$ cat src/rtl/plab5_mcore_dma_engine_pkg.sv
// Shared types and constants for the DMA engine: FSM states, vc-mem type codes,
// command control field layout and the word-count decode helper.
package plab5_mcore_dma_engine_pkg;

   typedef enum logic [2:0] {
      ST_IDLE    = 3'd0,
      ST_RD_REQ  = 3'd1,
      ST_RD_WAIT = 3'd2,
      ST_WR_REQ  = 3'd3,
      ST_WR_WAIT = 3'd4,
      ST_DONE    = 3'd5
   } state_e;

   localparam int unsigned C_TYPE_NBITS      = 3;
   localparam logic [2:0]  C_TYPE_READ       = 3'd0;
   localparam logic [2:0]  C_TYPE_WRITE      = 3'd1;
   localparam int unsigned C_CTRL_OPAQUE_LSB = 36;
   localparam int unsigned C_CTRL_LEN_NBITS  = 4;

   // A zero word-count field means a full 16-word burst.
   function automatic logic [4:0] decode_len(input logic [3:0] field);
      decode_len = (field == 4'd0) ? 5'd16 : {1'b0, field};
   endfunction

endpackage

$ cat src/rtl/plab5_mcore_dma_engine_if.sv
// Command (checker side) and vc-mem (network side) signal bundle of the DMA engine.
interface plab5_mcore_dma_engine_if #(
   parameter int unsigned p_opaque_nbits = 8,
   parameter int unsigned p_addr_nbits   = 32,
   parameter int unsigned p_data_nbits   = 32
);
   localparam int unsigned c_len_nbits   = $clog2(p_data_nbits / 8);
   localparam int unsigned c_req_cnbits  = 3 + p_opaque_nbits + p_addr_nbits + c_len_nbits;
   localparam int unsigned c_req_nbits   = c_req_cnbits + p_data_nbits;
   localparam int unsigned c_resp_cnbits = 3 + p_opaque_nbits + c_len_nbits;
   localparam int unsigned c_resp_nbits  = c_resp_cnbits + p_data_nbits;

   logic                      dma_val;
   logic                      dma_rdy;
   logic [p_addr_nbits-1:0]   dma_src_addr;
   logic [p_addr_nbits-1:0]   dma_dest_addr;
   logic [c_req_cnbits-1:0]   dma_req_control;
   logic                      dma_inst;
   logic                      dma_domain;
   logic                      dma_ack;
   logic                      dma_ack_err;
   logic                      dma_ack_domain;
   logic                      memreq_val;
   logic                      memreq_rdy;
   logic [c_req_nbits-1:0]    memreq_msg;
   logic                      memreq_domain;
   logic                      memresp_val;
   logic                      memresp_rdy;
   logic [c_resp_nbits-1:0]   memresp_msg;

   modport slave (
      input  dma_val, dma_src_addr, dma_dest_addr, dma_req_control, dma_inst, dma_domain,
      output dma_rdy, dma_ack, dma_ack_err, dma_ack_domain,
      output memreq_val, memreq_msg, memreq_domain,
      input  memreq_rdy,
      input  memresp_val, memresp_msg,
      output memresp_rdy
   );

   modport master (
      output dma_val, dma_src_addr, dma_dest_addr, dma_req_control, dma_inst, dma_domain,
      input  dma_rdy, dma_ack, dma_ack_err, dma_ack_domain,
      input  memreq_val, memreq_msg, memreq_domain,
      output memreq_rdy,
      output memresp_val, memresp_msg,
      input  memresp_rdy
   );

endinterface

$ cat src/rtl/plab5_mcore_dma_engine_addr_gen.sv
// Word counter plus word-aligned source/destination address pointers for one copy.
module plab5_mcore_dma_engine_addr_gen #(
   parameter int unsigned p_addr_nbits = 32
) (
   input  logic                    clk,
   input  logic                    reset,
   input  logic                    load_i,
   input  logic [p_addr_nbits-1:0] src_i,
   input  logic [p_addr_nbits-1:0] dest_i,
   input  logic [4:0]              len_i,
   input  logic                    advance_i,
   output logic [p_addr_nbits-1:0] src_addr_o,
   output logic [p_addr_nbits-1:0] dest_addr_o,
   output logic [4:0]              idx_o,
   output logic                    last_o
);
   localparam logic [p_addr_nbits-1:0] c_word_bytes = {{(p_addr_nbits-3){1'b0}}, 3'd4};

   logic [p_addr_nbits-1:0] src_q;
   logic [p_addr_nbits-1:0] dest_q;
   logic [4:0]              idx_q;
   logic [4:0]              len_q;

   // Pointers wrap naturally at the top of the address space.
   always_ff @(posedge clk or posedge reset) begin
      if (reset) begin
         src_q  <= '0;
         dest_q <= '0;
         idx_q  <= 5'd0;
         len_q  <= 5'd0;
      end else if (load_i) begin
         src_q  <= {src_i[p_addr_nbits-1:2], 2'b00};
         dest_q <= {dest_i[p_addr_nbits-1:2], 2'b00};
         idx_q  <= 5'd0;
         len_q  <= len_i;
      end else if (advance_i) begin
         src_q  <= src_q + c_word_bytes;
         dest_q <= dest_q + c_word_bytes;
         idx_q  <= idx_q + 5'd1;
      end
   end

   assign src_addr_o  = src_q;
   assign dest_addr_o = dest_q;
   assign idx_o       = idx_q;
   assign last_o      = (idx_q == (len_q - 5'd1));

endmodule

$ cat src/rtl/plab5_mcore_dma_engine.sv
// DMA copy engine: read-then-write word loop over vc-mem, ack with command domain.
// Optional source/destination bounds check enabled by PLAB5_MCORE_DMA_BOUNDS_EN.
module plab5_mcore_dma_engine
   import plab5_mcore_dma_engine_pkg::*;
#(
   parameter int unsigned             p_opaque_nbits = 8,
   parameter int unsigned             p_addr_nbits   = 32,
   parameter int unsigned             p_data_nbits   = 32,
   parameter logic [p_addr_nbits-1:0] p_secure_base  = 32'h0001_0000
) (
   input  logic                        clk,
   input  logic                        reset,
   plab5_mcore_dma_engine_if.slave     bus
);
   localparam int unsigned c_len_nbits  = $clog2(p_data_nbits / 8);
   localparam int unsigned c_resp_nbits = 3 + p_opaque_nbits + c_len_nbits + p_data_nbits;

   state_e                    state_q;
   logic                      dma_rdy_q;
   logic                      ack_q;
   logic                      memreq_val_q;
   logic                      memresp_rdy_q;
   logic                      domain_q;
   logic [p_opaque_nbits-1:0] opaque_q;
   logic [p_data_nbits-1:0]   data_q;

   logic [4:0]                len_s;
   logic                      load_s;
   logic                      advance_s;
   logic                      reject_s;
   logic [p_addr_nbits-1:0]   src_addr_s;
   logic [p_addr_nbits-1:0]   dest_addr_s;
   logic [4:0]                idx_s;
   logic                      last_s;
   logic [C_TYPE_NBITS-1:0]   req_type_s;
   logic [p_addr_nbits-1:0]   req_addr_s;
   logic [p_data_nbits-1:0]   req_data_s;

   assign len_s     = decode_len(bus.dma_req_control[C_CTRL_LEN_NBITS-1:0]);
   assign load_s    = (state_q == ST_IDLE) && bus.dma_val;
   assign advance_s = (state_q == ST_WR_WAIT) && bus.memresp_val && !last_s;

   plab5_mcore_dma_engine_addr_gen #(.p_addr_nbits(p_addr_nbits)) u_addr_gen (
      .clk         (clk),
      .reset       (reset),
      .load_i      (load_s),
      .src_i       (bus.dma_src_addr),
      .dest_i      (bus.dma_dest_addr),
      .len_i       (len_s),
      .advance_i   (advance_s),
      .src_addr_o  (src_addr_s),
      .dest_addr_o (dest_addr_s),
      .idx_o       (idx_s),
      .last_o      (last_s)
   );

`ifdef PLAB5_MCORE_DMA_BOUNDS_EN
   logic [p_addr_nbits:0] span_s;
   logic [p_addr_nbits:0] src_end_s;
   logic [p_addr_nbits:0] dest_end_s;
   logic                  err_q;

   // Highest byte touched, computed one bit wider so a wrapping range still trips the check.
   assign span_s     = {{(p_addr_nbits-6){1'b0}}, len_s, 2'b00} - {{p_addr_nbits{1'b0}}, 1'b1};
   assign src_end_s  = {1'b0, bus.dma_src_addr[p_addr_nbits-1:2], 2'b00} + span_s;
   assign dest_end_s = {1'b0, bus.dma_dest_addr[p_addr_nbits-1:2], 2'b00} + span_s;
   assign reject_s   = !bus.dma_domain &&
                       ((src_end_s >= {1'b0, p_secure_base}) || (dest_end_s >= {1'b0, p_secure_base}));

   always_ff @(posedge clk or posedge reset) begin
      if (reset) begin
         err_q <= 1'b0;
      end else if (load_s) begin
         err_q <= reject_s;
      end else if (state_q == ST_DONE) begin
         err_q <= 1'b0;
      end
   end

   assign bus.dma_ack_err = err_q;
`else
   logic unused_base_s;
   assign unused_base_s   = ^p_secure_base;
   assign reject_s        = 1'b0;
   assign bus.dma_ack_err = 1'b0;
`endif

   // Control FSM; handshake outputs are set on the transition into the state that owns them.
   always_ff @(posedge clk or posedge reset) begin
      if (reset) begin
         state_q       <= ST_IDLE;
         dma_rdy_q     <= 1'b1;
         ack_q         <= 1'b0;
         memreq_val_q  <= 1'b0;
         memresp_rdy_q <= 1'b0;
         domain_q      <= 1'b0;
         opaque_q      <= '0;
         data_q        <= '0;
      end else begin
         case (state_q)
            ST_IDLE: begin
               if (bus.dma_val) begin
                  domain_q  <= bus.dma_domain;
                  opaque_q  <= bus.dma_req_control[C_CTRL_OPAQUE_LSB +: p_opaque_nbits];
                  dma_rdy_q <= 1'b0;
                  if (reject_s) begin
                     state_q <= ST_DONE;
                     ack_q   <= 1'b1;
                  end else begin
                     state_q      <= ST_RD_REQ;
                     memreq_val_q <= 1'b1;
                  end
               end
            end
            ST_RD_REQ: begin
               if (bus.memreq_rdy) begin
                  state_q       <= ST_RD_WAIT;
                  memreq_val_q  <= 1'b0;
                  memresp_rdy_q <= 1'b1;
               end
            end
            ST_RD_WAIT: begin
               if (bus.memresp_val) begin
                  state_q       <= ST_WR_REQ;
                  data_q        <= bus.memresp_msg[p_data_nbits-1:0];
                  memresp_rdy_q <= 1'b0;
                  memreq_val_q  <= 1'b1;
               end
            end
            ST_WR_REQ: begin
               if (bus.memreq_rdy) begin
                  state_q       <= ST_WR_WAIT;
                  memreq_val_q  <= 1'b0;
                  memresp_rdy_q <= 1'b1;
               end
            end
            ST_WR_WAIT: begin
               if (bus.memresp_val) begin
                  memresp_rdy_q <= 1'b0;
                  if (last_s) begin
                     state_q <= ST_DONE;
                     ack_q   <= 1'b1;
                  end else begin
                     state_q      <= ST_RD_REQ;
                     memreq_val_q <= 1'b1;
                  end
               end
            end
            ST_DONE: begin
               state_q   <= ST_IDLE;
               ack_q     <= 1'b0;
               dma_rdy_q <= 1'b1;
            end
            default: begin
               state_q       <= ST_IDLE;
               dma_rdy_q     <= 1'b1;
               ack_q         <= 1'b0;
               memreq_val_q  <= 1'b0;
               memresp_rdy_q <= 1'b0;
            end
         endcase
      end
   end

   // Request fields come only from registers, so the message is stable while stalled.
   always_comb begin
      req_type_s = C_TYPE_READ;
      req_addr_s = src_addr_s;
      req_data_s = '0;
      if (state_q == ST_WR_REQ) begin
         req_type_s = C_TYPE_WRITE;
         req_addr_s = dest_addr_s;
         req_data_s = data_q;
      end else begin
         req_type_s = C_TYPE_READ;
         req_addr_s = src_addr_s;
      end
   end

   assign bus.memreq_msg     = {req_type_s, {{(p_opaque_nbits-5){1'b0}}, idx_s}, req_addr_s,
                                {c_len_nbits{1'b0}}, req_data_s};
   assign bus.memreq_val     = memreq_val_q;
   assign bus.memreq_domain  = domain_q;
   assign bus.memresp_rdy    = memresp_rdy_q;
   assign bus.dma_rdy        = dma_rdy_q;
   assign bus.dma_ack        = ack_q;
   assign bus.dma_ack_domain = domain_q;

   logic unused_s;
   assign unused_s = ^{bus.dma_inst, bus.dma_req_control, opaque_q,
                       bus.memresp_msg[c_resp_nbits-1:p_data_nbits]};

endmodule
$ cat src/flat_wrapper.sv
// flat-port wrapper written by rule: the top's interface ports become plain ports
module plab5_mcore_dma_engine_flat import plab5_mcore_dma_engine_pkg::*;
#(
   parameter int unsigned             p_opaque_nbits = 8,
   parameter int unsigned             p_addr_nbits   = 32,
   parameter int unsigned             p_data_nbits   = 32,
   parameter logic [p_addr_nbits-1:0] p_secure_base  = 32'h0001_0000
)
  (clk, reset, bus_dma_val, bus_dma_src_addr, bus_dma_dest_addr, bus_dma_req_control, bus_dma_inst, bus_dma_domain, bus_dma_rdy, bus_dma_ack, bus_dma_ack_err, bus_dma_ack_domain, bus_memreq_val, bus_memreq_msg, bus_memreq_domain, bus_memreq_rdy, bus_memresp_val, bus_memresp_msg, bus_memresp_rdy);
  plab5_mcore_dma_engine_if #(.p_opaque_nbits(p_opaque_nbits), .p_addr_nbits(p_addr_nbits), .p_data_nbits(p_data_nbits)) bus_i ();
  input  logic clk;
  input  logic reset;
  input wire logic [$bits(bus_i.dma_val)-1:0] bus_dma_val;
  input wire logic [$bits(bus_i.dma_src_addr)-1:0] bus_dma_src_addr;
  input wire logic [$bits(bus_i.dma_dest_addr)-1:0] bus_dma_dest_addr;
  input wire logic [$bits(bus_i.dma_req_control)-1:0] bus_dma_req_control;
  input wire logic [$bits(bus_i.dma_inst)-1:0] bus_dma_inst;
  input wire logic [$bits(bus_i.dma_domain)-1:0] bus_dma_domain;
  output wire logic [$bits(bus_i.dma_rdy)-1:0] bus_dma_rdy;
  output wire logic [$bits(bus_i.dma_ack)-1:0] bus_dma_ack;
  output wire logic [$bits(bus_i.dma_ack_err)-1:0] bus_dma_ack_err;
  output wire logic [$bits(bus_i.dma_ack_domain)-1:0] bus_dma_ack_domain;
  output wire logic [$bits(bus_i.memreq_val)-1:0] bus_memreq_val;
  output wire logic [$bits(bus_i.memreq_msg)-1:0] bus_memreq_msg;
  output wire logic [$bits(bus_i.memreq_domain)-1:0] bus_memreq_domain;
  input wire logic [$bits(bus_i.memreq_rdy)-1:0] bus_memreq_rdy;
  input wire logic [$bits(bus_i.memresp_val)-1:0] bus_memresp_val;
  input wire logic [$bits(bus_i.memresp_msg)-1:0] bus_memresp_msg;
  output wire logic [$bits(bus_i.memresp_rdy)-1:0] bus_memresp_rdy;
  assign bus_i.dma_val = bus_dma_val;
  assign bus_i.dma_src_addr = bus_dma_src_addr;
  assign bus_i.dma_dest_addr = bus_dma_dest_addr;
  assign bus_i.dma_req_control = bus_dma_req_control;
  assign bus_i.dma_inst = bus_dma_inst;
  assign bus_i.dma_domain = bus_dma_domain;
  assign bus_dma_rdy = bus_i.dma_rdy;
  assign bus_dma_ack = bus_i.dma_ack;
  assign bus_dma_ack_err = bus_i.dma_ack_err;
  assign bus_dma_ack_domain = bus_i.dma_ack_domain;
  assign bus_memreq_val = bus_i.memreq_val;
  assign bus_memreq_msg = bus_i.memreq_msg;
  assign bus_memreq_domain = bus_i.memreq_domain;
  assign bus_i.memreq_rdy = bus_memreq_rdy;
  assign bus_i.memresp_val = bus_memresp_val;
  assign bus_i.memresp_msg = bus_memresp_msg;
  assign bus_memresp_rdy = bus_i.memresp_rdy;
  plab5_mcore_dma_engine #(.p_opaque_nbits(p_opaque_nbits), .p_addr_nbits(p_addr_nbits), .p_data_nbits(p_data_nbits), .p_secure_base(p_secure_base)) u_core (.clk(clk), .reset(reset), .bus(bus_i));
endmodule
$ cat config.mk
export PLATFORM = ihp-sg13g2
export DESIGN_NAME = plab5_mcore_dma_engine_flat
export DESIGN_NICKNAME = d
export VERILOG_FILES = /design/src/rtl/plab5_mcore_dma_engine_pkg.sv /design/src/rtl/plab5_mcore_dma_engine_if.sv /design/src/rtl/plab5_mcore_dma_engine_addr_gen.sv /design/src/rtl/plab5_mcore_dma_engine.sv /design/src/flat_wrapper.sv
export SDC_FILE = /design/constraint.sdc
export NUM_CORES = 1
export LEC_CHECK = 0
export BUFFER_PORTS_ARGS = -buffer_cell sg13g2_buf_2
export CAP_MARGIN = 10
export CORE_AREA = 20 20 258 143
export CTS_CLUSTER_DIAMETER = 200
export CTS_CLUSTER_SIZE = 4
export DETAILED_ROUTE_END_ITERATION = 10
export DIE_AREA = 0 0 278 163
export HOLD_SLACK_MARGIN = 0.02
export PLACE_DENSITY = 0.69
export SYNTH_ARGS = -nofsm -noshare
export SYNTH_HDL_FRONTEND = slang
export SYNTH_SLANG_ARGS = --single-unit
export TNS_END_PERCENT = 100
$ cat constraint.sdc
create_clock -name clk -period 2.1 [get_ports clk]
set_input_delay 0.105 -clock clk [delete_from_list [all_inputs] [get_ports clk]]
set_output_delay 0.105 -clock clk [all_outputs]
set_load 0.01 [all_outputs]
=== Yosys cells after proc, flatten, opt, wreduce, memory -nomap -nowiden ===
Index checks and enable logic that the tools add are counted.

* Bits in registers: 114
* Input bits: 161
* Output and inout bits: 84

* Add/subtract/negate cells: 4
* Equality and inequality tests: 15
* Muxes and demuxes: 31
* Bitwise logic cells: 4
* Reduce and logical (&&, ||, !) cells: 19

{| class="wikitable"
|+ Operators by type and width
! cell !! number
|-
| 32-bit two-way mux || 6
|-
| 32-bit by 3-bit adder with 32-bit output (second input constant) || 2
|-
| 3-bit two-way mux || 6
|-
| 5-bit two-way mux || 3
|-
| 3-bit case mux with 5 select lines || 1
|-
| 2-bit != test (second input constant) || 6
|-
| 1-bit two-way mux || 11
|-
| 4-bit OR reduction || 2
|-
| 3-bit by 2-bit == test with 1-bit output (second input constant) || 2
|-
| 3-bit == test (second input constant) || 2
|-
| 2-bit by 1-bit != test with 1-bit output (second input constant) || 3
|-
| 2-bit AND reduction || 3
|-
| 3-bit AND reduction || 2
|-
| 6-bit AND reduction || 1
|-
| 2-bit OR reduction || 3
|-
| 5-bit by 1-bit adder with 5-bit output (second input constant) || 1
|-
| 5-bit == test || 1
|-
| 1-bit case mux with 5 select lines || 1
|-
| 5-bit AND reduction || 1
|-
| 5-bit by 1-bit subtractor with 5-bit output (second input constant) || 1
|-
| 4-bit zero test || 1
|-
| 1-bit inverter || 4
|-
| 1-bit case mux with 2 select lines || 2
|-
| 3-bit by 1-bit == test with 1-bit output (second input constant) || 1
|-
| 5 further kinds || 7
|}

=== Logic depth before layout (Yosys ltp) ===
Gate-level depths: netlist (run 1).

* Depth after elaboration: 6
* Depth in mapped cells: 10
* Mapped depth without buffers: 6

=== By module ===
A second synthesis (run 1) with hierarchy kept.

* Cells, all modules: 619
* Area, all modules: 11002.5 µm²

{| class="wikitable"
|+ Modules (own cells, without submodules)
! module !! times used !! cells an instance !! area an instance (µm²) !! seq. area each (µm²)
|-
| plab5_mcore_dma_engine_addr_gen || 1 || 419 || 6952.8 || 3429.2
|-
| plab5_mcore_dma_engine || 1 || 200 || 4049.7 || 1959.6
|}

=== Worst setup path after synthesis (run 1) ===
No wires, ideal clock.

* Path type: reg2reg
* Start: reg u_core.u_addr_gen.len_q[0]
* End: reg u_core.u_addr_gen.dest_q[21] (netlist: u_core.u_addr_gen.dest_addr_o[21])
* Setup time: 0.120 ns
* Arrival time: 1.219 ns
* Path slack: 0.761 ns
* Stages on the path, launching flop included: 11
* Buffers on the path: 4
* Period minus slack after synthesis: 1.339 ns
* Path through: dfrbpq_1 -> buf_8 -> or3_1 -> or4_1 -> and3_1 -> buf_4 -> o21ai_1 -> buf_4 -> buf_16 -> mux2_1 -> nand3_1

* Word-level cells in the longest chain between the ends: 5

{| class="wikitable"
|+ Ends and longest elaborated chain
! item !! line !! source
|-
| from (decl) || plab5_mcore_dma_engine_addr_gen.sv:22 || <nowiki>logic [4:0] len_q;</nowiki>
|-
| from (signal assigned) || plab5_mcore_dma_engine_addr_gen.sv:35 || <nowiki>len_q <= len_i;</nowiki>
|-
| 5-bit by 1-bit subtractor with 5-bit output || plab5_mcore_dma_engine_addr_gen.sv:46 || <nowiki>assign last_o = (idx_q == (len_q - 5'd1));</nowiki>
|-
| 5-bit == test || plab5_mcore_dma_engine_addr_gen.sv:46 ||
|-
| 1-bit zero test || plab5_mcore_dma_engine.sv:41 || <nowiki>assign advance_s = (state_q == ST_WR_WAIT) && bus.memresp_val && !last_s;</nowiki>
|-
| 1-bit logical AND || plab5_mcore_dma_engine.sv:41 ||
|-
| 2-bit nonzero test (no line) || - ||
|-
| to (signal assigned) || plab5_mcore_dma_engine_addr_gen.sv:33 || <nowiki>dest_q <= {dest_i[p_addr_nbits-1:2], 2'b00};</nowiki>
|-
| to (signal assigned) || plab5_mcore_dma_engine_addr_gen.sv:38 || <nowiki>dest_q <= dest_q + c_word_bytes;</nowiki>
|-
| to (decl) || plab5_mcore_dma_engine_addr_gen.sv:20 || <nowiki>logic [p_addr_nbits-1:0] dest_q;</nowiki>
|}

No other way between the ends.
A chain may end at the register's enable or synchronous reset.

=== Worst setup path after layout (run 1) ===
* Start: reg u_core.state_q[1]
* End: out bus_memreq_msg[63]

* Word-level cells in the longest chain between the ends: 2

{| class="wikitable"
|+ Ends and longest elaborated chain
! item !! line !! source
|-
| from (decl) || plab5_mcore_dma_engine.sv:18 || <nowiki>state_e state_q;</nowiki>
|-
| from (signal assigned) || plab5_mcore_dma_engine.sv:91 || <nowiki>state_q <= ST_IDLE;</nowiki>
|-
| from (signal assigned) || plab5_mcore_dma_engine.sv:107 || <nowiki>state_q <= ST_DONE;</nowiki>
|-
| from (signal assigned) || plab5_mcore_dma_engine.sv:110 || <nowiki>state_q <= ST_RD_REQ;</nowiki>
|-
| 3-bit by 2-bit == test with 1-bit output || plab5_mcore_dma_engine.sv:170 || <nowiki>if (state_q == ST_WR_REQ) begin</nowiki>
|-
| 32-bit two-way mux || plab5_mcore_dma_engine.sv:170 ||
|-
| to (decl) || flat_wrapper.sv:24 || <nowiki>output wire logic [$bits(bus_i.memreq_msg)-1:0] bus_memreq_msg;</nowiki>
|}

No other way between the ends.

==> metrics, run 1 <==
Arr. time, crit path=1780 ps; share of final-layout standard cells stronger than drive strength 1=0.1970; number of buffers on the longest clock path=2; number of routed nets with antenna violations=0; Net Switching=2702 uW; Final Critical Period=1880 ps; post-detail-place hpwl=23880 um; Initial Utilization=0.4402; most common cell after layout, fill and taps aside=sg13g2_buf_2; Site Rows=31; r2r worst-path depth=6; sequential share of the synthesized area=0.4397; average cell area after synthesis=16.02 sq um; required arrival time at the worst endpoint=2000 ps; areal power density over the cells=585.2 nW/um^2; worst supply voltage drop on vdd=7.989 mV; buffers inserted during post-CTS setup optimization=0; slew at the pin closest to its max-slew limit=458.7 ps; hold wc startpoint=bus_dma_dest_addr[21]; clock share of power=0.186; drt drc=0; Pre-Repair DR Iteration Count=4; TAP cells=0; wl on Metal2=18160 um; Mapped Cells=765; count of boundary I/O pins=245; number of cells on the worst hold path=3; worst r2r dst=u_core.u_addr_gen.dest_addr_o[31]; internal power=6682 uW; CTS tree=built; most used cells in the layout excluding fill and tap cells=182 x sg13g2_buf_2, 110 x sg13g2_dfrbpq_1, 95 x sg13g2_nand2_1, 90 x sg13g2_dlygate4sd3_1, 77 x sg13g2_o21ai_1; routed length per instance=29.23 um; maximum net fanout on the critical path=8; Cell variety after synth=35; flop and latch count out of synthesis=110; launching element type of the critical path=flip-flop; RSZ-0062 raised after global routing=no; routability congestion estimate from global placement=0.4938; maximum clock frequency=531.9 MHz; vias after detailed routing=6627; sequential fraction of design power=0.489; Tightest Hold Check Type=in2reg; nets@finish=1232; clock buffers created by TritonCTS=17; failing checks=fanout limit; number of levels the H-tree was split into=4; fraction of power spent switching nets=0.2880; hold violation count in the final report=0; result of the run=finished with violations; reg-to-reg slack, setup=320 ps; final clock skew=5.743 ps; diode insertion count for antenna repair=0; full die area=45310 sq um; Chip Height=163 um; area of the core=27840 sq um; global-route wire length before repair=47060 um; Pins Over Slew Limit=0; Synth-to-Final Area Change=30.84%; Comb pwr share=0.325; mean number of vias per cell=6.188; initial antenna violation count=0; Total GRT Usage=0.08938; dominant register cell in the synthesized netlist=sg13g2_dfrbpq_1; Final Total Pwr=9385 uW; number of clock sinks=110; Metal4 layer wire length in the routed design=1231 um; clock slew seen by the registers of the worst setup and hold paths=30 ps; Crit. End Element=primary output; via count of the first global-routing pass=6576; leakage power of the design=0.8690 uW; number of max-fanout violations in the final report=1; Worst R2R Start=u_core.u_addr_gen.dest_addr_o[11]; worst slew slack as a fraction of its limit=0.8171; maximum number of pins on one net before global-route repair=17; buffer type at the clock tree root=sg13g2_buf_8; number of synthesis warnings=1; leftover overflow at the end of global routing=0; DRT Wirelength=31310 um; hold path endpoint=u_core.u_addr_gen.dest_addr_o[21]; Tcrit/Tclk final=0.8953; WL Metal3=11890 um; clock insertion delay at the later pin of the skew report=290 ps; total negative slack=0 ps; Maximum Capacitance Violations=0; fill count=1446; Synth Cell Area=12260 sq um; horizontal die dimension=278 um; Final setup violation count=0; count of routing violations after the opening detailed-route iteration=403; PortBufs=175; Crit Path Category=reg2out
[cell usage after synthesis (all sizes together), types with 7 or more instances]
master | n | area (sq um)
a21o | 7 | 88.91
a21oi | 32 | 295.7
and2 | 60 | 544.3
and4 | 8 | 117.9
buf | 74 | 798.3
dfrbpq | 110 | 5389
inv | 28 | 152.4
mux2 | 64 | 1161
nand2 | 95 | 689.5
nand3 | 46 | 417.3
nand4 | 22 | 239.5
nor2 | 24 | 181.4
nor3 | 14 | 141.5
nor4 | 10 | 108.9
o21ai | 77 | 698.5
or3 | 8 | 101.6
or4 | 14 | 203.2
xnor2 | 30 | 435.5
xor2 | 7 | 101.6
[worst max-delay path by stage]
stage | slack (ps) | endpoint | cells past startpoint | startpoint
floorplan | 760 | u_core.u_addr_gen.dest_addr_o[21] | 10 | u_core.u_addr_gen.len_q[0]
global placement | 460 | bus_memreq_msg[63] | 8 | u_core.state_q[1]
detailed placement | 400 | u_core.u_addr_gen.dest_addr_o[31] | 6 | u_core.u_addr_gen.dest_addr_o[10]
CTS | 100 | bus_memreq_msg[63] | 8 | u_core.state_q[1]
global route | 40 | bus_memreq_msg[63] | 8 | u_core.state_q[1]
finish | 220 | bus_memreq_msg[63] | 8 | u_core.state_q[1]
[layout make-up]
class	instances	area, sq um	area share
inverters	28	156.0	0.009731
repair buffers	352	3749	0.2338
tie cells	10	72.58	0.004526
flip-flops and latches	110	5389	0.3360
clock inverters	2	10.89	0.0006789
clock buffers	17	749.3	0.04673
multi-input cells	552	5910	0.3685
[power by group through the flow]
stage | combinational [uW] | sequential, uW | clock [uW]
finish | 3050 | 4590 | 1750
global route | 3320 | 4660 | 1840
CTS | 3020 | 4580 | 1780
detailed placement | 2890 | 4600 | 0
global placement | 2840 | 4560 | 0
floorplan | 2150 | 4380 | 0
[what timing repair did]
item,4_1_cts,5_1_grt
gates resized for setup,0,1
hold buffers,89,1
setup endpoints to repair,0,5
hold endpoints to repair,89,1
[logic make-up after synthesis]
| group | after synthesis | share of synthesized area |
|---|---|---|
| and+or+nand+nor | 326 | 0.2457 |
| AOI/OAI and AO/OA | 125 | 0.09784 |
| DFF | 110 | 0.4397 |
| buffers and inverters | 102 | 0.07757 |
| xor gates and xnor gates | 37 | 0.04382 |
| muxes | 64 | 0.09475 |
| other | 1 | 0.0005922 |
[metal layers]
metal,GRT usage,part of all wire,up-vias
Metal5,0,0.00093,-
Metal4,0.002529,0.039,7
Metal3,0.1224,0.38,228
Metal2,0.2480,0.58,3072
Metal1,-,-,3320
[stage by stage]
stage / area, sq um / worst slack (ps) / hold slack [ps] / instances / util
after floorplan: 12320 / 761.4 / 200.6 / 774 / -
after detailed placement: 13800 / 404.3 / 270.3 / 962 / 0.4958
after CTS: 16020 / 100.8 / 22.59 / 1070 / 0.5753
after global routing: 16040 / 36.83 / 24.33 / 1071 / 0.5760
final: 16040 / 219.9 / 38.97 / 1071 / 0.5760
after global placement: 13800 / 456.8 / 264.3 / 962 / 0.4958
[state kept, by name, summed over array words and instances, names as in the netlist]
name,flops
u_core.data_q,32
u_core.u_addr_gen.dest_addr_o,30
u_core.u_addr_gen.src_addr_o,30
u_core.u_addr_gen.idx_o,5
u_core.u_addr_gen.len_q,5
u_core.state_q,3
u_core.bus.dma_ack,1
u_core.bus.dma_ack_domain,1
u_core.bus.dma_rdy,1
u_core.bus.memreq_val,1
u_core.bus.memresp_rdy,1
[critical path, cell delays in order (launching register included)]
cell             delay, ps
sg13g2_dfrbpq_1        240
sg13g2_inv_1           120
sg13g2_nor2_1          130
sg13g2_nand2_1         200
sg13g2_inv_2           150
sg13g2_buf_1           240
sg13g2_buf_1           160
sg13g2_mux2_1          170
sg13g2_buf_2            90
Note: power is estimated with default switching activity, not from simulation.
==> run 2, diff against run 1 <==
--- a/config.mk
+++ b/config.mk
@@ -5,15 +5,15 @@
 export SDC_FILE = /design/constraint.sdc
 export NUM_CORES = 1
 export LEC_CHECK = 0
-export BUFFER_PORTS_ARGS = -buffer_cell sg13g2_buf_2
 export CAP_MARGIN = 10
-export CORE_AREA = 20 20 258 143
+export CORE_AREA = 24 24 262 147
 export CTS_CLUSTER_DIAMETER = 200
 export CTS_CLUSTER_SIZE = 4
 export DETAILED_ROUTE_END_ITERATION = 10
-export DIE_AREA = 0 0 278 163
+export DIE_AREA = 0 0 286 171
+export DONT_BUFFER_PORTS = 1
 export HOLD_SLACK_MARGIN = 0.02
-export PLACE_DENSITY = 0.69
+export PLACE_DENSITY = 0.62
 export SYNTH_ARGS = -nofsm -noshare
 export SYNTH_HDL_FRONTEND = slang
 export SYNTH_SLANG_ARGS = --single-unit
==> run 2 against run 1 <==
The run still ends with fanout limit unresolved. Worst setup slack improved by 39 ps. Largest power group unchanged. Critical path type unchanged. Combinational power decreased by 14%. Final area down 9.2%.
==> metrics, run 2 (synthesized netlist as in run 1, its figures left out) <==
buffer type at the clock tree root=sg13g2_buf_8; share of final-layout standard cells stronger than drive strength 1=0.03638 (-0.1606); maximum net fanout on the critical path=8 (unchanged); total negative slack=0 ps (unchanged); most common cell after layout, fill and taps aside=sg13g2_dfrbpq_1; CTS tree=built; Final Critical Period=1842 ps (-38.58 ps); worst stage delay on the critical path=230 ps (about the same); post-detail-place hpwl=22980 um (-3.8%); RSZ-0062 raised after global routing=no; Crit Path Category=reg2out; Synth-to-Final Area Change=18.85%; number of routed nets with antenna violations=0 (unchanged); maximum number of pins on one net before global-route repair=17 (unchanged); areal power density over the cells=615.1 nW/um^2 (+5.1%); Tcrit/Tclk final=0.8769 (-0.01837); initial antenna violation count=0 (unchanged); maximum clock frequency=543.0 MHz (+2.1%); horizontal die dimension=286 um (+2.9%); Initial Utilization=0.4402 (unchanged); hold wc startpoint=bus_dma_dest_addr[31]; Site Rows=31 (unchanged); hold violation count in the final report=0 (unchanged); via count of the first global-routing pass=5967 (-9.3%); critical path buffer and inverter count=5 (unchanged); Cell Chain, Critical Path=inv_1 -> nor2_1 -> nand2_2 -> inv_1 -> buf_1 -> buf_2 -> buf_1 -> nand2_1 -> o21ai_1; number of buffers on the longest clock path=2 (unchanged); launching element type of the critical path=flip-flop; count of routing violations after the opening detailed-route iteration=430 (+6.7%); Tightest Hold Check Type=in2reg; clock insertion delay at the later pin of the skew report=300 ps (about the same); Total GRT Usage=0.08016 (-0.009221); final core utilization=0.5232 (-0.05279); reg-to-reg slack, setup=350 ps (+30 ps); Top reg by flops=u_core.data_q; mean number of vias per cell=6.530 (+5.5%); full die area=48910 sq um (+7.9%); number of cells on the worst hold path=3 (unchanged); count of boundary I/O pins=245 (unchanged); number of clock sinks=110 (unchanged); drt drc=0 (unchanged); Worst R2R Start=u_core.u_addr_gen.idx_o[0]; clock slew seen by the registers of the worst setup and hold paths=30 ps (about the same); routed length per instance=32.71 um (+12%); vias after detailed routing=5923 (-11%); PortBufs=0 (-100%); max reg flops=32 (unchanged); nets@finish=1068 (-13%); slew at the pin closest to its max-slew limit=372.0 ps (-86.73 ps); critical path's slowest cell=sg13g2_dfrbpq_1; leakage power of the design=0.9332 uW (+7.4%); routability congestion estimate from global placement=0.5465 (+11%); area of the core=27840 sq um (unchanged); Final setup violation count=0 (unchanged); worst r2r dst=u_core.u_addr_gen.dest_addr_o[23]; worst supply voltage drop on vdd=13.81 mV (+73%); result of the run=finished with violations; worst slew slack as a fraction of its limit=0.8517 (+0.03459); fill count=1544 (+6.8%); Pre-Repair DR Iteration Count=4 (unchanged); Storage cell area=5389 sq um (unchanged); cell family with most CP delay=buffers and inverters; Pins Over Slew Limit=0 (unchanged); Maximum Capacitance Violations=0 (unchanged); diode insertion count for antenna repair=0 (unchanged); Final Total Pwr=8959 uW (-4.5%); Chip Height=171 um (+4.9%); number of levels the H-tree was split into=4 (unchanged); Fin Hold WS=45.48 ps (+6.511 ps); Crit. End Element=primary output; number of max-fanout violations in the final report=1 (unchanged); TAP cells=0 (unchanged); failing checks=fanout limit; r2r worst-path depth=7 (+1); most used cells in the layout excluding fill and tap cells=110 x sg13g2_dfrbpq_1, 99 x sg13g2_dlygate4sd3_1, 94 x sg13g2_nand2_1, 81 x sg13g2_buf_1, 77 x sg13g2_o21ai_1; DRT Wirelength=29670 um (-5.2%); hold path endpoint=u_core.u_addr_gen.dest_addr_o[31]; required arrival time at the worst endpoint=2000 ps (about the same); global-route wire length before repair=44790 um (-4.8%); clock buffers created by TritonCTS=17 (unchanged); final clock skew=5.765 ps (+0.02223 ps); total area of multi-input combinational cells=5913 sq um (about the same); Arr. time, crit path=1740 ps (-40 ps); leftover overflow at the end of global routing=0 (unchanged)
-- run 2: changes by cell type in the layout (fill, tap and decap cells not counted), sizes merged --
cell         before  now
buf             279  106
dlygate4sd3      90   99
-- run 2: layout make-up --
class | instances | area share
multi-input cells | 552 | 0.4060
flip-flops and latches | 110 | 0.3700
repair buffers | 188 | 0.1563
clock buffers | 17 | 0.05144
inverters | 28 | 0.01059
tie cells | 10 | 0.004983
clock inverters | 2 | 0.0007474
-- run 2: timing repair --
action,4_1_cts,5_1_grt
resized for setup,0,1
endpoints found under the setup margin,0,18
hold endpoints to repair,101,0
setup buffers,0,5
hold buffers,99,0
-- run 2: worst max path at each step --
stage                                        end                        from  cells past startpoint  slack (ps)
2_1_floorplan  u_core.u_addr_gen.dest_addr_o[21]  u_core.u_addr_gen.len_q[0]                     10         760
3_3_place_gp    u_core.u_addr_gen.src_addr_o[31]           u_core.state_q[2]                      8         380
3_5_place_dp          u_core.u_addr_gen.idx_o[0]  u_core.u_addr_gen.idx_o[0]                      7         350
5_1_grt                       bus_memreq_msg[39]           u_core.state_q[1]                      9          40
6_report                      bus_memreq_msg[39]           u_core.state_q[1]                      9         260
4_1_cts                       bus_memreq_msg[16]           u_core.state_q[1]                      8         110
-- run 2: power breakdown --
group	internal, uW	switching [uW]	total, uW
Sequential	4040	555	4590
Clock	1140	615	1760
Combinational	1200	1400	2610
-- run 2: worst reg2reg max path, stage delays in order (launching register included) --
cell,delay (ps)
sg13g2_dfrbpq_1,310
sg13g2_nor2b_1,150
sg13g2_a221oi_1,110
sg13g2_o21ai_1,290
sg13g2_nand2_1,330
sg13g2_buf_1,240
sg13g2_a21o_1,150
sg13g2_nand3_1,50
-- run 2: per-stage QoR --
step / instance area [sq um] / worst slack, ps / instances
finish: 14570 / 258.5 / 907
global route: 14570 / 37.29 / 907
detailed placement: 12150 / 348.1 / 784
global placement: 12150 / 382.5 / 784
CTS: 14530 / 110.3 / 902
floorplan: 12320 / 761.4 / 774
-- run 2: metal layers --
layer | track usage | vias to the layer above | routed length (um)
Metal1 | - | 2985 | -
Metal2 | 0.2196 | 2779 | 17130
Metal3 | 0.1123 | 159 | 11530
Metal4 | 0.001255 | 0 | 1012
Metal5 | 0 | - | 0
==> run 3, diff against run 2 <==
--- a/config.mk
+++ b/config.mk
@@ -13,7 +13,7 @@
 export DIE_AREA = 0 0 286 171
 export DONT_BUFFER_PORTS = 1
 export HOLD_SLACK_MARGIN = 0.02
-export PLACE_DENSITY = 0.62
+export PLACE_DENSITY = 0.59
 export SYNTH_ARGS = -nofsm -noshare
 export SYNTH_HDL_FRONTEND = slang
 export SYNTH_SLANG_ARGS = --single-unit
==> constraint.sdc (replaced) <==
create_clock -name clk -period 2.2 [get_ports clk]
set_input_delay 0.11 -clock clk [delete_from_list [all_inputs] [get_ports clk]]
set_output_delay 0.11 -clock clk [all_outputs]
set_load 0.01 [all_outputs]
==> run 3 against run 2 <==
The flow still finishes with violations (fanout limit). Critical endpoint is now bus_memreq_msg[22]. Worst setup slack gained 190 ps. Critical path depth is 2 lower. Die area unchanged. Largest power group unchanged. First-iteration DRC count down 17%.
==> metrics, run 3 (synthesized netlist as in run 1, its figures left out) <==
leftover overflow at the end of global routing=0 (unchanged); clock slew seen by the registers of the worst setup and hold paths=30 ps (about the same); Total GRT Usage=0.07925 (-0.0009049); required arrival time at the worst endpoint=2090 ps (+90 ps); launching element type of the critical path=flip-flop; max reg flops=32 (unchanged); cell family with most CP delay=buffers and inverters; vias after detailed routing=5832 (-1.5%); most common cell after layout, fill and taps aside=sg13g2_dfrbpq_1; worst supply voltage drop on vdd=7.632 mV (-45%); nets@finish=1067 (-0.094%); internal power=6132 uW (-4.0%); failing checks=fanout limit; share of final-layout standard cells stronger than drive strength 1=0.04194 (+0.005559); buffer type at the clock tree root=sg13g2_buf_8; number of buffers on the longest clock path=2 (unchanged); Tightest Hold Check Type=in2async; routed length per instance=32.40 um (-0.96%); min setup slack post-route=445.4 ps (+187.0 ps); sequential fraction of design power=0.511 (-0.002); worst slew slack as a fraction of its limit=0.8680 (+0.01632); Crit. End Element=primary output; most used cells in the layout excluding fill and tap cells=110 x sg13g2_dfrbpq_1, 98 x sg13g2_dlygate4sd3_1, 95 x sg13g2_nand2_1, 77 x sg13g2_o21ai_1, 75 x sg13g2_buf_1; Pins Over Slew Limit=0 (unchanged); Synth-to-Final Area Change=19.22%; DRT Wirelength=29350 um (-1.1%); number of levels the H-tree was split into=4 (unchanged); TAP cells=0 (unchanged); via count of the first global-routing pass=6005 (+0.64%); areal power density over the cells=587.4 nW/um^2 (-4.5%); Final Critical Period=1755 ps; Chip Height=171 um (unchanged); CTS tree=built; count of boundary I/O pins=245 (unchanged); RSZ-0062 raised after global routing=no; full die area=48910 sq um (unchanged); Comb pwr share=0.295 (+0.004); routability congestion estimate from global placement=0.5520 (+1.0%); worst setup slack before clock tree synthesis=495.6 ps (+147.5 ps); number of routed nets with antenna violations=0 (unchanged); maximum net fanout on the critical path=8 (unchanged); Net Switching=2450 uW (-4.7%); clock buffers created by TritonCTS=17 (unchanged); drt drc=0 (unchanged); critical path buffer and inverter count=4 (-1); initial antenna violation count=0 (unchanged); horizontal die dimension=286 um (unchanged); number of clock sinks=110 (unchanged); maximum number of pins on one net before global-route repair=17 (unchanged); clock insertion delay at the later pin of the skew report=300 ps (about the same); diode insertion count for antenna repair=0 (unchanged); post-detail-place hpwl=22980 um (about the same); hold violation count in the final report=0 (unchanged); Tcrit/Tclk final=0.7975; Cell Chain, Critical Path=inv_1 -> nor2_1 -> nand2_1 -> inv_1 -> buf_2 -> buf_2 -> and2_1; result of the run=finished with violations; number of max-fanout violations in the final report=1 (unchanged); critical path's slowest cell=sg13g2_inv_1; clock share of power=0.194 (-0.002); Pre-Repair DR Iteration Count=4 (unchanged); mean number of vias per cell=6.437 (-1.4%); leakage power of the design=0.9353 uW (+0.22%); Crit Path Category=reg2out; worst stage delay on the critical path=270 ps (+40 ps); area of the core=27840 sq um (unchanged); fraction of power spent switching nets=0.2854 (-0.001610); Initial Utilization=0.4402 (unchanged); Arr. time, crit path=1640 ps (-100 ps); total negative slack=0 ps (unchanged); Top reg by flops=u_core.data_q; slew at the pin closest to its max-slew limit=331.1 ps (-40.91 ps); final clock skew=5.633 ps (-0.1320 ps); Maximum Capacitance Violations=0 (unchanged); count of routing violations after the opening detailed-route iteration=358 (-17%); global-route wire length before repair=44240 um (-1.2%); Site Rows=31 (unchanged); PortBufs=0 (unchanged); Final setup violation count=0 (unchanged); maximum clock frequency=569.9 MHz
-- run 3: routing by layer --
layer / global-route usage / wire, um / vias to the layer above
Metal1: - / - / 2985
Metal2: 0.2135 / 16950 / 2703
Metal3: 0.1139 / 11580 / 144
Metal4: 0.001166 / 826 / 0
Metal5: 0 / 0 / -
-- run 3: worst paths after layout --
kind,slack [ps],end,startpoint,cells past startpoint
min in group clk,50,u_core.bus.dma_ack,bus_memresp_val,3
max reg2reg,490,u_core.u_addr_gen.dest_addr_o[4],u_core.u_addr_gen.idx_o[0],9
min reg2reg,290,u_core.bus.dma_ack,u_core.state_q[2],1
min,50,u_core.data_q[19],reset,1
max,450,bus_memreq_msg[22],u_core.state_q[1],7
max in group asynchronous,1490,u_core.u_addr_gen.dest_addr_o[2],reset,4
-- run 3: layout make-up --
class / count / area, sq um
clock buffer: 17 / 749.3
clock inverter: 2 / 10.89
fill: 1518 / 13230
timing repair buffer: 187 / 2326
tie: 10 / 72.58
multi-input combinational: 552 / 5910
inverter: 28 / 154.2
sequential: 110 / 5389
-- run 3: through the flow --
step / area (sq um) / utilization / power [uW] / std cells / hold slack [ps]
CTS: 14610 / 0.5248 / 8632 / 906 / 27.27
finish: 14610 / 0.5248 / 8583 / 906 / 47.95
global route: 14610 / 0.5248 / 9074 / 906 / 38.60
detailed placement: 12250 / 0.4400 / 6808 / 789 / 210.9
floorplan: 12320 / - / 6232 / 774 / 205.6
global placement: 12250 / 0.4400 / 6762 / 789 / 207.1
-- run 3: what timing repair did --
action | 4_1_cts | 5_1_grt
endpoints found under the hold margin | 100 | 0
hold buffers | 98 | 0
setup buffers | 0 | 0
resized for setup | 0 | 0
-- run 3: power by group through the flow --
| stage | combinational, uW | clock [uW] | sequential (uW) |
|---|---|---|---|
| 5_1_grt | 2810 | 1780 | 4480 |
| 2_1_floorplan | 2050 | 0 | 4180 |
| 3_3_place_gp | 2380 | 0 | 4380 |
| 3_5_place_dp | 2410 | 0 | 4400 |
| 4_1_cts | 2550 | 1700 | 4380 |
| 6_report | 2530 | 1670 | 4380 |
